File: src/rtl/e203_exu_wbck_arb_if.sv
// Write-back request bundle between the execution units and the arbiter.
// Channel c occupies slice c of every packed field.
interface e203_exu_wbck_arb_if #(
  parameter int NCH     = 3,
  parameter int FLEN    = 32,
  parameter int RFIDX_W = 5
);
  logic [NCH-1:0]         valid;
  logic [NCH-1:0]         ready;
  logic [NCH*FLEN-1:0]    wdat;
  logic [NCH*5-1:0]       flags;
  logic [NCH*RFIDX_W-1:0] rdidx;
  logic [NCH-1:0]         rdfpu;

  // Execution units drive requests and observe grants.
  modport master (output valid, wdat, flags, rdidx, rdfpu, input ready);
  // Arbiter observes requests and drives grants.
  modport slave  (input valid, wdat, flags, rdidx, rdfpu, output ready);
endinterface

File: src/rtl/e203_exu_wbck_arb.sv
// EXU write-back arbiter: grants one integer and (optionally) one FP
// write-back per cycle, registers the winners into a one-cycle output
// stage and accumulates FP exception flags into a sticky register.
module e203_exu_wbck_arb #(
  parameter int NCH     = 3,
  parameter int XLEN    = 32,
  parameter int FLEN    = 32,
  parameter int RFIDX_W = 5,
  parameter int RR_MODE = 0,
  parameter int DUAL_WB = 1
) (
  input  logic                clk,
  input  logic                rst_n,
  e203_exu_wbck_arb_if.slave  wbck_i,
  output logic                rf_wbck_o_ena,
  output logic [XLEN-1:0]     rf_wbck_o_wdat,
  output logic [RFIDX_W-1:0]  rf_wbck_o_rdidx,
  output logic                frf_wbck_o_ena,
  output logic [FLEN-1:0]     frf_wbck_o_wdat,
  output logic [RFIDX_W-1:0]  frf_wbck_o_rdidx,
  input  logic                fflags_clr,
  output logic [4:0]          fflags_o
);

  localparam int PTR_W = (NCH > 1) ? $clog2(NCH) : 1;

  // One-hot grant: first requester scanning from ptr (round-robin) or from 0.
  function automatic logic [NCH-1:0] arb_pick(input logic [NCH-1:0] req,
                                               input logic [PTR_W-1:0] ptr);
    logic [NCH-1:0] gnt;
    int             idx;
    gnt = '0;
    for (int k = 0; k < NCH; k++) begin
      idx = (RR_MODE != 0) ? (int'(ptr) + k) % NCH : k;
      if (gnt == '0 && req[idx]) gnt[idx] = 1'b1;
    end
    return gnt;
  endfunction

  // Pointer moves to the channel after the winner; holds without a grant.
  function automatic logic [PTR_W-1:0] ptr_next(input logic [NCH-1:0] gnt,
                                                 input logic [PTR_W-1:0] ptr);
    logic [PTR_W-1:0] nxt;
    nxt = ptr;
    if (RR_MODE != 0) begin
      for (int c = 0; c < NCH; c++) begin
        if (gnt[c]) nxt = (c == NCH - 1) ? '0 : PTR_W'(c + 1);
      end
    end
    return nxt;
  endfunction

  logic [NCH-1:0]     req_a, req_b, gnt_a, gnt_b, acc;
  logic [PTR_W-1:0]   ptr_a_d, ptr_a_q, ptr_b_d, ptr_b_q;
  logic               rf_ena_d, rf_ena_q, frf_ena_d, frf_ena_q;
  logic [XLEN-1:0]    rf_wdat_d, rf_wdat_q;
  logic [FLEN-1:0]    frf_wdat_d, frf_wdat_q;
  logic [RFIDX_W-1:0] rf_rdidx_d, rf_rdidx_q, frf_rdidx_d, frf_rdidx_q;
  logic [4:0]         new_flags, fflags_d, fflags_q;

  // Arbitration, acceptance and next-state of the output stage and flags.
  always_comb begin
    // NOTE: every variable gets a default before any branch so the block
    // describes pure logic and never infers a latch.
    req_a       = wbck_i.valid;
    req_b       = '0;
    rf_ena_d    = 1'b0;
    rf_wdat_d   = rf_wdat_q;
    rf_rdidx_d  = rf_rdidx_q;
    frf_ena_d   = 1'b0;
    frf_wdat_d  = frf_wdat_q;
    frf_rdidx_d = frf_rdidx_q;
    new_flags   = '0;

    // Dual mode: arbiter A serves int targets, arbiter B serves FP targets.
    // Single mode: arbiter A sees everything and B stays idle.
    if (DUAL_WB != 0) begin
      req_a = wbck_i.valid & ~wbck_i.rdfpu;
      req_b = wbck_i.valid &  wbck_i.rdfpu;
    end

    gnt_a   = arb_pick(req_a, ptr_a_q);
    gnt_b   = arb_pick(req_b, ptr_b_q);
    ptr_a_d = ptr_next(gnt_a, ptr_a_q);
    ptr_b_d = ptr_next(gnt_b, ptr_b_q);

    // Grants are suppressed while reset is held.
    acc = (gnt_a | gnt_b) & {NCH{rst_n}};

    for (int c = 0; c < NCH; c++) begin
      if (acc[c]) begin
        new_flags = new_flags | wbck_i.flags[c*5 +: 5];
        if (wbck_i.rdfpu[c]) begin
          frf_ena_d   = 1'b1;
          frf_wdat_d  = wbck_i.wdat[c*FLEN +: FLEN];
          frf_rdidx_d = wbck_i.rdidx[c*RFIDX_W +: RFIDX_W];
        end else begin
          rf_ena_d    = 1'b1;
          rf_wdat_d   = wbck_i.wdat[c*FLEN +: XLEN];
          rf_rdidx_d  = wbck_i.rdidx[c*RFIDX_W +: RFIDX_W];
        end
      end
    end

    // Newly raised flags win over a concurrent clear.
    fflags_d = (fflags_clr ? 5'b0 : fflags_q) | new_flags;
  end

  assign wbck_i.ready = acc;

  // Output stage, sticky flags and arbitration pointers.
  always_ff @(posedge clk or negedge rst_n) begin
    if (!rst_n) begin
      ptr_a_q     <= '0;
      ptr_b_q     <= '0;
      rf_ena_q    <= 1'b0;
      rf_wdat_q   <= '0;
      rf_rdidx_q  <= '0;
      frf_ena_q   <= 1'b0;
      frf_wdat_q  <= '0;
      frf_rdidx_q <= '0;
      fflags_q    <= '0;
    end else begin
      // NOTE: non-blocking assignments make every flop sample the values
      // from before this edge, independent of statement order.
      ptr_a_q     <= ptr_a_d;
      ptr_b_q     <= ptr_b_d;
      rf_ena_q    <= rf_ena_d;
      rf_wdat_q   <= rf_wdat_d;
      rf_rdidx_q  <= rf_rdidx_d;
      frf_ena_q   <= frf_ena_d;
      frf_wdat_q  <= frf_wdat_d;
      frf_rdidx_q <= frf_rdidx_d;
      fflags_q    <= fflags_d;
    end
  end

  assign rf_wbck_o_ena    = rf_ena_q;
  assign rf_wbck_o_wdat   = rf_wdat_q;
  assign rf_wbck_o_rdidx  = rf_rdidx_q;
  assign frf_wbck_o_ena   = frf_ena_q;
  assign frf_wbck_o_wdat  = frf_wdat_q;
  assign frf_wbck_o_rdidx = frf_rdidx_q;
  assign fflags_o         = fflags_q;

endmodule

File: src/flat_wrapper.sv
// flat-port wrapper written by rule: the top's interface ports become plain ports
module e203_exu_wbck_arb_flat 
#(
  parameter int NCH     = 3,
  parameter int XLEN    = 32,
  parameter int FLEN    = 32,
  parameter int RFIDX_W = 5,
  parameter int RR_MODE = 0,
  parameter int DUAL_WB = 1
)
  (clk, rst_n, rf_wbck_o_ena, rf_wbck_o_wdat, rf_wbck_o_rdidx, frf_wbck_o_ena, frf_wbck_o_wdat, frf_wbck_o_rdidx, fflags_clr, fflags_o, wbck_i_valid, wbck_i_wdat, wbck_i_flags, wbck_i_rdidx, wbck_i_rdfpu, wbck_i_ready);
  e203_exu_wbck_arb_if #(.NCH(NCH), .FLEN(FLEN), .RFIDX_W(RFIDX_W)) wbck_i_i ();
  input  logic clk;
  input  logic rst_n;
  output logic rf_wbck_o_ena;
  output logic [XLEN-1:0] rf_wbck_o_wdat;
  output logic [RFIDX_W-1:0] rf_wbck_o_rdidx;
  output logic frf_wbck_o_ena;
  output logic [FLEN-1:0] frf_wbck_o_wdat;
  output logic [RFIDX_W-1:0] frf_wbck_o_rdidx;
  input  logic fflags_clr;
  output logic [4:0] fflags_o;
  input wire logic [$bits(wbck_i_i.valid)-1:0] wbck_i_valid;
  input wire logic [$bits(wbck_i_i.wdat)-1:0] wbck_i_wdat;
  input wire logic [$bits(wbck_i_i.flags)-1:0] wbck_i_flags;
  input wire logic [$bits(wbck_i_i.rdidx)-1:0] wbck_i_rdidx;
  input wire logic [$bits(wbck_i_i.rdfpu)-1:0] wbck_i_rdfpu;
  output wire logic [$bits(wbck_i_i.ready)-1:0] wbck_i_ready;
  assign wbck_i_i.valid = wbck_i_valid;
  assign wbck_i_i.wdat = wbck_i_wdat;
  assign wbck_i_i.flags = wbck_i_flags;
  assign wbck_i_i.rdidx = wbck_i_rdidx;
  assign wbck_i_i.rdfpu = wbck_i_rdfpu;
  assign wbck_i_ready = wbck_i_i.ready;
  e203_exu_wbck_arb #(.NCH(NCH), .XLEN(XLEN), .FLEN(FLEN), .RFIDX_W(RFIDX_W), .RR_MODE(RR_MODE), .DUAL_WB(DUAL_WB)) u_core (.clk(clk), .rst_n(rst_n), .wbck_i(wbck_i_i), .rf_wbck_o_ena(rf_wbck_o_ena), .rf_wbck_o_wdat(rf_wbck_o_wdat), .rf_wbck_o_rdidx(rf_wbck_o_rdidx), .frf_wbck_o_ena(frf_wbck_o_ena), .frf_wbck_o_wdat(frf_wbck_o_wdat), .frf_wbck_o_rdidx(frf_wbck_o_rdidx), .fflags_clr(fflags_clr), .fflags_o(fflags_o));
endmodule
File: config.mk
export PLATFORM = ihp-sg13g2
export DESIGN_NAME = e203_exu_wbck_arb_flat
export DESIGN_NICKNAME = d
export VERILOG_FILES = /design/src/rtl/e203_exu_wbck_arb_if.sv /design/src/rtl/e203_exu_wbck_arb.sv /design/src/flat_wrapper.sv
export SDC_FILE = /design/constraint.sdc
export NUM_CORES = 1
export LEC_CHECK = 0
export BUFFER_PORTS_ARGS = -buffer_cell sg13g2_buf_2
export CELL_PAD_IN_SITES_DETAIL_PLACEMENT = 1
export CELL_PAD_IN_SITES_GLOBAL_PLACEMENT = 2
export CORE_ASPECT_RATIO = 1.2
export CORE_MARGIN = 20
export CORE_UTILIZATION = 33
export CTS_CLUSTER_DIAMETER = 100
export DETAILED_ROUTE_END_ITERATION = 7
export GPL_TIMING_DRIVEN = 0
export PLACE_DENSITY_LB_ADDON = 0.05
export SLEW_MARGIN = 20
export SYNTH_ARGS = -nofsm -noshare
export SYNTH_HDL_FRONTEND = slang
export SYNTH_SLANG_ARGS = --single-unit
File: constraint.sdc
create_clock -name clk -period 1.7 [get_ports clk]
set_input_delay 0.085 -clock clk [delete_from_list [all_inputs] [get_ports clk]]
set_output_delay 0.085 -clock clk [all_outputs]
set_load 0.05 [all_outputs]
* Word level (Yosys, flattened, before mapping)
Cells that the tools add are included.
** Cells by class
- Multiplexer cells :: 46
- Bitwise gates (word level) :: 10
- Reductions and logical operators :: 6
** Operators by type and width (number)
- 32-bit 2-to-1 mux :: 12
- 5-bit 2-to-1 mux :: 16
- 1-bit 2-to-1 mux :: 18
- 5-bit OR :: 3
- 3-bit bitwise AND :: 3
- 1-bit logical AND :: 4
- 2-bit logical NOT :: 2
- 3-bit NOT :: 1
- 3-bit OR :: 1
- 1-bit NOT :: 2
** Storage, ports and cells
- Bits in registers :: 81
- Bits of input ports :: 135
- Output and inout port bits :: 84

* Depth between registers and ports, before layout
Gate-level depths: netlist of the first run.
- Depth after elaboration :: 17
- Depth in mapped cells :: 8

* Worst setup path after synthesis of the first run
Ideal clock, no wire load.
- Kind :: input port to flip-flop
- From :: input port rst_n
- To :: register u_core.fflags_q[0], in the netlist u_core.fflags_o[0]
- Setup time :: 128 ps
- Arrival :: 892 ps
- Data required time :: 1572 ps
- Path slack :: 679 ps
- Stages :: 5
- Path through :: buf_8 > nand2_1 > a21oi_1 > a221oi_1 > o21ai_1
** Between the ends
- Elaborated cells between the ends (all ways) :: 7
- Those cells by class :: mux: 3; bitwise: 4
** RTL lines
- start, declared :: RTL line flat_wrapper.sv:14 : input logic rst_n;
- 3-bit bitwise AND * :: RTL line e203_exu_wbck_arb.sv:88 : acc = (gnt_a | gnt_b) & {NCH{rst_n}};
- named net wbck_i_ready[1] :: RTL line flat_wrapper.sv:28 : output wire logic [$bits(wbck_i_i.ready)-1:0] wbck_i_ready;
- 5-bit 2-to-1 mux * :: RTL line e203_exu_wbck_arb.sv:91 : if (acc[c]) begin
- 5-bit OR :: RTL line e203_exu_wbck_arb.sv:92 : new_flags = new_flags | wbck_i.flags[c*5 +: 5];
- 5-bit 2-to-1 mux * :: RTL line e203_exu_wbck_arb.sv:91
- 5-bit OR * :: RTL line e203_exu_wbck_arb.sv:106 : fflags_d = (fflags_clr ? 5'b0 : fflags_q) | new_flags;
- named net u_core.fflags_d[0] :: RTL line e203_exu_wbck_arb.sv:59 : logic [4:0] new_flags, fflags_d, fflags_q;
- end signal, assigned :: RTL line e203_exu_wbck_arb.sv:134 : fflags_q <= fflags_d;
- end, declared :: RTL line e203_exu_wbck_arb.sv:59
The timed path passes the listed nets; every way through them passes the cells marked *.

* Worst setup path in the final report of the first run
- From :: input port rst_n
- To :: register u_core.frf_wdat_q[5], in the netlist u_core.frf_wbck_o_wdat[5]
** Between the ends
- Cells in the longest elaborated chain, start to end :: 6
** RTL lines
- 3-bit bitwise AND * :: RTL line e203_exu_wbck_arb.sv:88
- 32-bit 2-to-1 mux :: RTL line e203_exu_wbck_arb.sv:91
- 32-bit 2-to-1 mux :: RTL line e203_exu_wbck_arb.sv:93 : if (wbck_i.rdfpu[c]) begin
- 32-bit 2-to-1 mux :: RTL line e203_exu_wbck_arb.sv:91
- 32-bit 2-to-1 mux :: RTL line e203_exu_wbck_arb.sv:93
- 32-bit 2-to-1 mux * :: RTL line e203_exu_wbck_arb.sv:91
- end signal, assigned :: RTL line e203_exu_wbck_arb.sv:132 : frf_wdat_q <= frf_wdat_d;
- end, declared :: RTL line e203_exu_wbck_arb.sv:57 : logic [FLEN-1:0] frf_wdat_d, frf_wdat_q;
Every way passes the cells marked *; elsewhere a longest branch is shown, timed or not.

==> impl_metrics.tcl, run 1 <==
set metrics [dict create \
    status "finished, violations left" \
    violations "fanout limit" \
    worstPathRequired_ps 1880 \
    antenna_cells 0 \
    syn_inst 473 \
    drive_gt1_share_pct 35.1 \
    irDropWorstVdd_v 0.00738 \
    seq_area_mm2 0.00397 \
    fillerInstances 1615 \
    hp-class "in -> reg" \
    die_w_um 184 \
    worstReg2RegEnd "u_core.fflags_o[1]" \
    io_buffers 217 \
    most-common-layout-cells "239 x buf_2, 81 x dlygate4sd3_1, 81 x dfrbpq_1, 75 x a22oi_1, 55 x nand2_1" \
    worst_slew_pin_slew_ps 306 \
    die-area_mm2 0.0392 \
    final_common_cell "buf_2" \
    holdWs_ps 12.4 \
    drv_fanout 1 \
    clock-sinks 81 \
    worstSkewPairLatency_ps 300 \
    endpoint_kind "register" \
    syn2layout_area_growth_pct 56.2 \
    groute.usage.overall_pct 11.0 \
    r2r_slack_ps 760 \
    total_power_mw 6.90 \
    cts-root-buf "buf_8" \
    synth_warnings 1 \
    startpoint "rst_n" \
    hpwlAfterDp_um 25400 \
    taps 0 \
    worst-r2r-cell-count 4 \
    path_max_fanout 8 \
    reg2reg_from "u_core.fflags_o[1]" \
    vias 5256 \
    placed_area_mm2 0.0106 \
    design_area_mm2 0.0129 \
    fin_tns_setup_ps 0 \
    gr-total-overflow 0 \
    synth_area_mm2 0.00823 \
    fin_cells 861 \
    multiInputGateArea_mm2 0.00312 \
    h-tree-depth 4 \
    synth_nets 608 \
    fin_nets 983 \
    routed_wl_um 32500 \
    critPathArrivalTime_ps 1810 \
    antenna_found_initial 0 \
    ys_ff_latch 81 \
    post-place-ws_ps -912 \
    synth_cell_types 24 \
    p_leak_nw 769 \
    cts_tree "built" \
    fmax_ghz 0.613 \
    clock_skew_ps 0 \
    maxSlewHeadroom_pct 87.8 \
    hold_viol 0 \
    min_from "wbck_i_wdat[70]" \
    fin_crit_sh_pct 96.0 \
    p_per_area_mw_per_mm2 537 \
    numCtsBuffers 17 \
    setup-violations-final 0 \
    pin_count 219 \
    clockBufferDepth 2 \
    grt_pass1_vias 5742 \
    timing.hold.worst_endpoint "u_core.frf_wbck_o_wdat[6]" \
    grt_pass1_wl_um 46200 \
    startpoint_type "primary input" \
    cts_setup_buffers 0 \
    drt_iter0_drc 268 \
    place_congestion 0.604 \
    wl_per_cell_um 37.7 \
    start_util_pct 33.7 \
    antenna_left 0 \
    die_h_um 213 \
    rsz0062_at_grt "no" \
    vias_per_cell 6.10 \
    drc 0 \
    core_mm2 0.0244 \
    avgSynthCellArea_um2 17.4 \
    rows 45 \
    critPathKind "in -> reg" \
    clk_pin_slew_ps 30 \
    period_needed_ps 1630 \
    drt_first_pass_iters 4 \
    postLayoutCoreUtil_pct 52.6 \
    grt_max_degree 17 \
    hold_path_depth 3 \
    setup_slack_ps 68.2 \
    yosysSeqAreaShare_pct 48.2 \
    maxCapViolations 0 \
    dominantRegCellSynth "dfrbpq_1" \
    drv_slew 0 \
    dp.cells 749 \
]
[power by group]
part	total, mW	switching (mW)	internal, mW
clock network	2.14	0.704	1.43
registers	3.10	0.114	2.99
logic	1.65	1.05	0.609
[worst max-delay path by stage]
stage | endpoint | cells after the start
3_3_place_gp | u_core.rf_wbck_o_wdat[13] | 8
2_1_floorplan | u_core.fflags_o[0] | 5
4_1_cts | u_core.frf_wbck_o_wdat[5] | 13
6_report | u_core.frf_wbck_o_wdat[5] | 13
5_1_grt | u_core.rf_wbck_o_wdat[7] | 13
3_5_place_dp | u_core.rf_wbck_o_wdat[21] | 14
[sequential cells by signal, summed over array words and instances, names as in the netlist]
name	count
u_core.fflags_o	5
u_core.frf_wbck_o_ena	1
u_core.frf_wbck_o_rdidx	5
u_core.frf_wbck_o_wdat	32
u_core.rf_wbck_o_ena	1
u_core.rf_wbck_o_rdidx	5
u_core.rf_wbck_o_wdat	32
[cell families after synthesis]
| family | after synthesis | synth area share, % |
|---|---|---|
| compound gates | 165 | 22.7 |
| xor+xnor | 1 | 0.176 |
| buf+inv | 75 | 13.9 |
| flops | 81 | 48.2 |
| mux | 1 | 0.243 |
| simple gates | 150 | 14.7 |
[synth_stat cells (3+ instances only)]
| library cell | n | share of area (%) |
|---|---|---|
| nor2_1 | 38 | 3.4 |
| buf_4 | 8 | 1.4 |
| and2_1 | 4 | 0.44 |
| nor3_1 | 3 | 0.33 |
| o21ai_1 | 45 | 5.0 |
| a221oi_1 | 43 | 7.6 |
| inv_1 | 28 | 1.9 |
| buf_2 | 7 | 0.77 |
| nand3_1 | 38 | 4.2 |
| buf_16 | 5 | 2.8 |
| a22oi_1 | 75 | 9.9 |
| dfrbpq_1 | 81 | 48 |
| nor2b_1 | 6 | 0.66 |
| buf_8 | 24 | 6.9 |
| buf_1 | 3 | 0.26 |
| nand2_1 | 55 | 4.9 |
[final cells by class]
type	count	area share, %
inverter	28	1.19
clock inverter	15	0.635
sequential	81	30.9
timing repair buffer	356	29.5
multi-input combinational	317	24.3
clock buffer	17	5.83
buffer	47	7.74
[per-layer routing]
metal,vias to the layer above,wire [µm],part of all wire [%],GRT usage [%]
Metal2,2532,17100,53,28.2
Metal4,3,1120,3.4,0.589
Metal1,2581,-,-,-
Metal3,140,14200,44,16.7
Metal5,-,42,0.13,0
[what timing repair did]
action,in CTS,in global routing
hold buffers,81,0
hold endpoints to repair,64,0
endpoints found under the setup margin,79,42
resized for setup,15,12
[worst max-delay path, cell delays in order]
cell and delay (ps):
buf_2 120, buf_8 120, buf_4 140, buf_8 90, buf_1 150, and2_1 150, and3_1 150, buf_8 80
buf_4 150, buf_16 100, a22oi_1 60, nand3_1 50, dlygate4sd3_1 370
Note: power is estimated with default switching activity, not from simulation.
==> inputs of run 2 (changes only) <==
CELL_PAD_IN_SITES_DETAIL_PLACEMENT = 0   (was 1)
CELL_PAD_IN_SITES_GLOBAL_PLACEMENT = 1   (was 2)
CORE_ASPECT_RATIO = unset   (was 1.2)
CORE_UTILIZATION = 41   (was 33)
==> impl_metrics.tcl, run 2 (synthesis gave the netlist of run 1 again) <==
set metrics [dict create \
    antenna_found_initial 0 \
    p_leak_nw 521 \
    multiInputGateArea_mm2 0.00311 \
    hpwlAfterDp_um 23700 \
    worstSkewPairLatency_ps 290 \
    critical_path_buf_inv_count 10 \
    maxCapViolations 0 \
    start_util_pct 42.8 \
    wl_per_cell_um 35.2 \
    taps 0 \
    p_sw_share_pct 26.6 \
    placed_area_mm2 0.0106 \
    wl_metal2_um 15800 \
    worstPathRequired_ps 1870 \
    maxSlewHeadroom_pct 87.4 \
    antenna_cells 0 \
    drive_gt1_share_pct 35.5 \
    design_area_mm2 0.0129 \
    die_h_um 182 \
    grt_pass1_vias 5545 \
    wl_metal3_um 13100 \
    rsz0062_at_grt "no" \
    numCtsBuffers 17 \
    holdWs_ps 10.3 \
    combPwrFrac_pct 24.0 \
    die-area_mm2 0.0330 \
    clock_skew_ps 0 \
    core_mm2 0.0192 \
    startpoint_type "primary input" \
    clk_pin_slew_ps 30 \
    routed_wl_um 30300 \
    grt_max_degree 17 \
    endpoint_kind "register" \
    cp_top_family "buffers and inverters" \
    h-tree-depth 4 \
    p_per_area_mw_per_mm2 533 \
    setup-violations-final 0 \
    crit_slowest_cell "buf_1" \
    pwr-share-seq_pct 45.3 \
    dr_wl_metal4_um 1380 \
    clockBufferDepth 2 \
    vias_per_cell 6.17 \
    drt_iter0_drc 353 \
    critPathKind "in -> reg" \
    drt_first_pass_iters 4 \
    fillerInstances 952 \
    fin_crit_sh_pct 93.9 \
    irDropWorstVdd_v 0.0161 \
    seq_area_mm2 0.00397 \
    cts_tree "built" \
    cts_setup_buffers 0 \
    worst_slew_pin_slew_ps 316 \
    drc 0 \
    cts-root-buf "buf_8" \
    path_max_fanout 8 \
    pwr-share-clk_pct 30.7 \
    gr-total-overflow 0 \
    final_common_cell "buf_2" \
    power_switching_mw 1.82 \
    fmax_ghz 0.626 \
    drv_fanout 1 \
    clock-sinks 81 \
    vias 5305 \
    rows 36 \
    groute.usage.overall_pct 12.1 \
    antenna_left 0 \
    syn2layout_area_growth_pct 56.2 \
    status "finished, violations left" \
    critPathArrivalTime_ps 1770 \
    postLayoutCoreUtil_pct 66.9 \
    crit_top_cell "buf_8" \
    drv_slew 0 \
    die_w_um 182 \
    hp-class "in -> reg" \
    pin_count 219 \
    most-common-layout-cells "243 x buf_2, 82 x dlygate4sd3_1, 81 x dfrbpq_1, 75 x a22oi_1, 55 x nand2_1" \
    io_buffers 217 \
    violations "fanout limit" \
    fin_tns_setup_ps 0 \
    worstPathCellList "buf_2 > buf_8 > buf_4 > buf_8 > buf_1 > nand3b_1 > or3_1 > buf_2 > buf_16 > buf_4 > buf_8 > buf_1 > nor2_1 > o21ai_1" \
    grt_pass1_wl_um 43500 \
    period_needed_ps 1600 \
    setup_slack_ps 103 \
    place_congestion 0.586 \
    max_stage_delay_ps 160 \
    post-place-ws_ps -950 \
    power.internal_mw 5.03 \
    fin_nets 982 \
    hold_viol 0 \
]
==> run 2: worst register-to-register path, delay by kind of cell (launching register included) <==
| family | cells | stage delay [ps] |
|---|---|---|
| simple gates | 1 | 80 |
| buf+inv | 1 | 380 |
| flops | 1 | 180 |
| compound gates | 2 | 160 |
==> run 2: layer usage <==
layer	track usage, %	vias up	part of all wire [%]
Metal1	-	2575	-
Metal2	30.5	2534	52
Metal3	18.7	192	43
Metal4	0.514	4	4.5
Metal5	0	-	0.16
==> run 2: layout make-up <==
type,count,area share (%)
buffer,47,7.74
sequential,81,30.9
multi-input combinational,317,24.2
inverter,28,1.19
clock buffer,17,5.83
clock inverter,15,0.635
timing repair buffer,355,29.5
==> run 2: power groups by stage <==
stage	logic, mW	clock network, mW	registers [mW]
after floorplan	0.357	0	3.66
after global placement	1.46	0	3.11
after detailed placement	1.51	0	3.11
after CTS	1.64	2.12	3.10
after global routing	1.74	2.20	3.13
final	1.64	2.10	3.10
==> run 2: final timing paths <==
kind / cells past startpoint / start / end / slack (ps)
worst max-delay path: 14 / rst_n / u_core.rf_wbck_o_wdat[5] / 100
worst min-delay path: 3 / wbck_i_wdat[33] / u_core.rf_wbck_o_wdat[1] / 10
worst max register to register: 4 / u_core.fflags_o[4] / u_core.fflags_o[4] / 790
worst min register to register: 2 / u_core.frf_wbck_o_wdat[14] / u_core.frf_wbck_o_wdat[14] / 280
max in group asynchronous: 3 / rst_n / u_core.rf_wbck_o_wdat[10] / 1100
min in group asynchronous: 1 / rst_n / u_core.rf_wbck_o_wdat[2] / 70
==> run 2: what timing repair did <==
item	CTS	global route
hold buffers	78	4
endpoints found under the setup margin	79	61
pin swaps	0	0
gates resized for setup	20	10
hold endpoints to repair	57	4
==> run 2: metrics by stage <==
stage | instances | total power [mW]
2_1_floorplan | 473 | 4.02
3_5_place_dp | 747 | 4.62
5_1_grt | 860 | 7.06
4_1_cts | 856 | 6.86
6_report | 860 | 6.85
3_3_place_gp | 690 | 4.57
==> inputs of run 3 (changes only) <==
clock period = 2 ns   (was 1.7 ns; I/O delays follow)
==> impl_metrics.tcl, run 3 (synthesis gave the netlist of run 1 again) <==
set metrics [dict create \
    total_power_mw 5.76 \
    io_buffers 217 \
    post-place-ws_ps -665 \
    dp.cells 747 \
    clockBufferDepth 2 \
    r2r_slack_ps 1080 \
    cp_top_family "buffers and inverters" \
    hpwlAfterDp_um 23700 \
    hold_viol 0 \
    max_stage_delay_ps 190 \
    drt_first_pass_iters 4 \
    endpoint "u_core.rf_wbck_o_wdat[12]" \
    maxSlewHeadroom_pct 88.1 \
    grt_pass1_vias 5341 \
    fin_nets 941 \
    setup_slack_ps 189 \
    p_sw_share_pct 26.7 \
    vias 5102 \
    power_switching_mw 1.54 \
    p_per_area_mw_per_mm2 475 \
    p_leak_nw 547 \
    drv_fanout 1 \
    syn2layout_area_growth_pct 47.4 \
    critical_path_buf_inv_count 10 \
    worst-r2r-cell-count 4 \
    die-area_mm2 0.0330 \
    pin_count 219 \
    dr_wl_metal4_um 1070 \
    design_area_mm2 0.0121 \
    drv_slew 0 \
    worst_slew_pin_slew_ps 298 \
    reg2reg_from "u_core.fflags_o[2]" \
    irDropWorstVdd_v 0.00742 \
    groute.usage.overall_pct 11.7 \
    maxCapViolations 0 \
    endpoint_kind "register" \
    power.internal_mw 4.22 \
    holdWs_ps 10.8 \
    worstSkewPairLatency_ps 300 \
    startpoint "rst_n" \
    antenna_found_initial 0 \
    path_max_fanout 8 \
    fin_cells 819 \
    grt_pass1_wl_um 42100 \
    clock-sinks 81 \
    vias_per_cell 6.23 \
    drive_gt1_share_pct 35.4 \
    start_util_pct 42.8 \
    place_congestion 0.586 \
    setup-violations-final 0 \
    crit_slowest_cell "buf_2" \
    startpoint_type "primary input" \
    h-tree-depth 4 \
    violations "fanout limit" \
    worstPathCellList "buf_2 > buf_4 > buf_4 > buf_8 > buf_1 > nand3b_1 > or3_1 > buf_2 > buf_16 > buf_2 > buf_16 > buf_1 > a22oi_1 > a22oi_1" \
    fillerInstances 1014 \
    placed_area_mm2 0.0106 \
    critical_path_depth 14 \
    cts_tree "built" \
    clk_pin_slew_ps 30 \
    combPwrFrac_pct 23.2 \
    drc 0 \
    period_needed_ps 1810 \
    status "finished, violations left" \
    most-common-layout-cells "231 x buf_2, 81 x dfrbpq_1, 75 x a22oi_1, 55 x nand2_1, 50 x buf_1" \
    routed_wl_um 29500 \
    rsz0062_at_grt "no" \
    crit_top_cell "buf_2" \
    fin_crit_sh_pct 90.5 \
    fmax_ghz 0.552 \
    gr-total-overflow 0 \
    grt_max_degree 17 \
    pwr-share-seq_pct 45.7 \
    die_h_um 182 \
    pwr-share-clk_pct 31.1 \
    critPathKind "in -> reg" \
    critPathArrivalTime_ps 1980 \
    worstReg2RegEnd "u_core.fflags_o[2]" \
    die_w_um 182 \
    numCtsBuffers 17 \
    antenna_cells 0 \
    core_mm2 0.0192 \
    wl_per_cell_um 36.0 \
    cts-root-buf "buf_8" \
    hp-class "in -> reg" \
    taps 0 \
    worstPathRequired_ps 2170 \
    antenna_left 0 \
    wl_metal3_um 13000 \
    drt_iter0_drc 321 \
    rows 36 \
    clock_skew_ps 0 \
    wl_metal2_um 15400 \
    cts_setup_buffers 0 \
    final_common_cell "buf_2" \
]
[run 3: cell count changes in the layout (fill, tap and decap cells not counted), sizes merged]
cell / previous run / this run
dlygate4sd3: 82 / 41
[run 3: stage by stage]
stage                     setup TNS (ps)  utilization (%)
after global placement             -6850             53.1
after CTS                              0             62.7
final                                  0             63.2
after floorplan                        0                -
after global routing                   0             63.2
after detailed placement          -39300             55.3
[run 3: layout make-up]
cell class	instances	area, µm²	share of cell area [%]
Buffer	47	994	8.20
Clock buffer	17	749	6.18
Clock inverter	15	81.6	0.673
Inverter	28	152	1.26
Multi-Input combinational cell	317	3110	25.7
Sequential cell	81	3970	32.7
Timing Repair Buffer	314	3070	25.3
[run 3: worst min-delay path by stage]
stage | from | end | slack [ps] | cells after the start
final | wbck_i_flags[6] | u_core.fflags_o[1] | 10 | 3
after global routing | wbck_i_wdat[48] | u_core.frf_wbck_o_wdat[16] | 2 | 3
after CTS | wbck_i_wdat[91] | u_core.rf_wbck_o_wdat[27] | 0.2 | 3
after detailed placement | u_core.frf_wbck_o_wdat[18] | u_core.frf_wbck_o_wdat[18] | 280 | 2
after global placement | u_core.frf_wbck_o_wdat[6] | u_core.frf_wbck_o_wdat[6] | 270 | 2
after floorplan | rst_n | u_core.fflags_o[0] | 200 | 0
[run 3: layer usage]
| metal | share of wire (%) | up-vias | track usage, % |
|---|---|---|---|
| Metal1 | - | 2494 | - |
| Metal2 | 52 | 2445 | 29.0 |
| Metal3 | 44 | 163 | 18.6 |
| Metal4 | 3.6 | 0 | 0.514 |
| Metal5 | 0 | - | 0 |
[run 3: power by group through the flow]
stage,registers (mW),clock network [mW],logic (mW)
5_1_grt,2.65,1.88,1.41
3_5_place_dp,2.65,0,1.29
3_3_place_gp,2.64,0,1.24
2_1_floorplan,3.11,0,0.304
6_report,2.63,1.79,1.34
4_1_cts,2.63,1.80,1.33
[run 3: what timing repair did]
item                                   CTS  global route
endpoints found under the hold margin   25             4
setup endpoints to repair               71            57
gates resized for setup                  7             4
hold buffers                            36             5
[run 3: tightest hold or removal path, stage by stage]
cell	delay, ps
buf_2	50
a221oi_1	60
o21ai_1	30
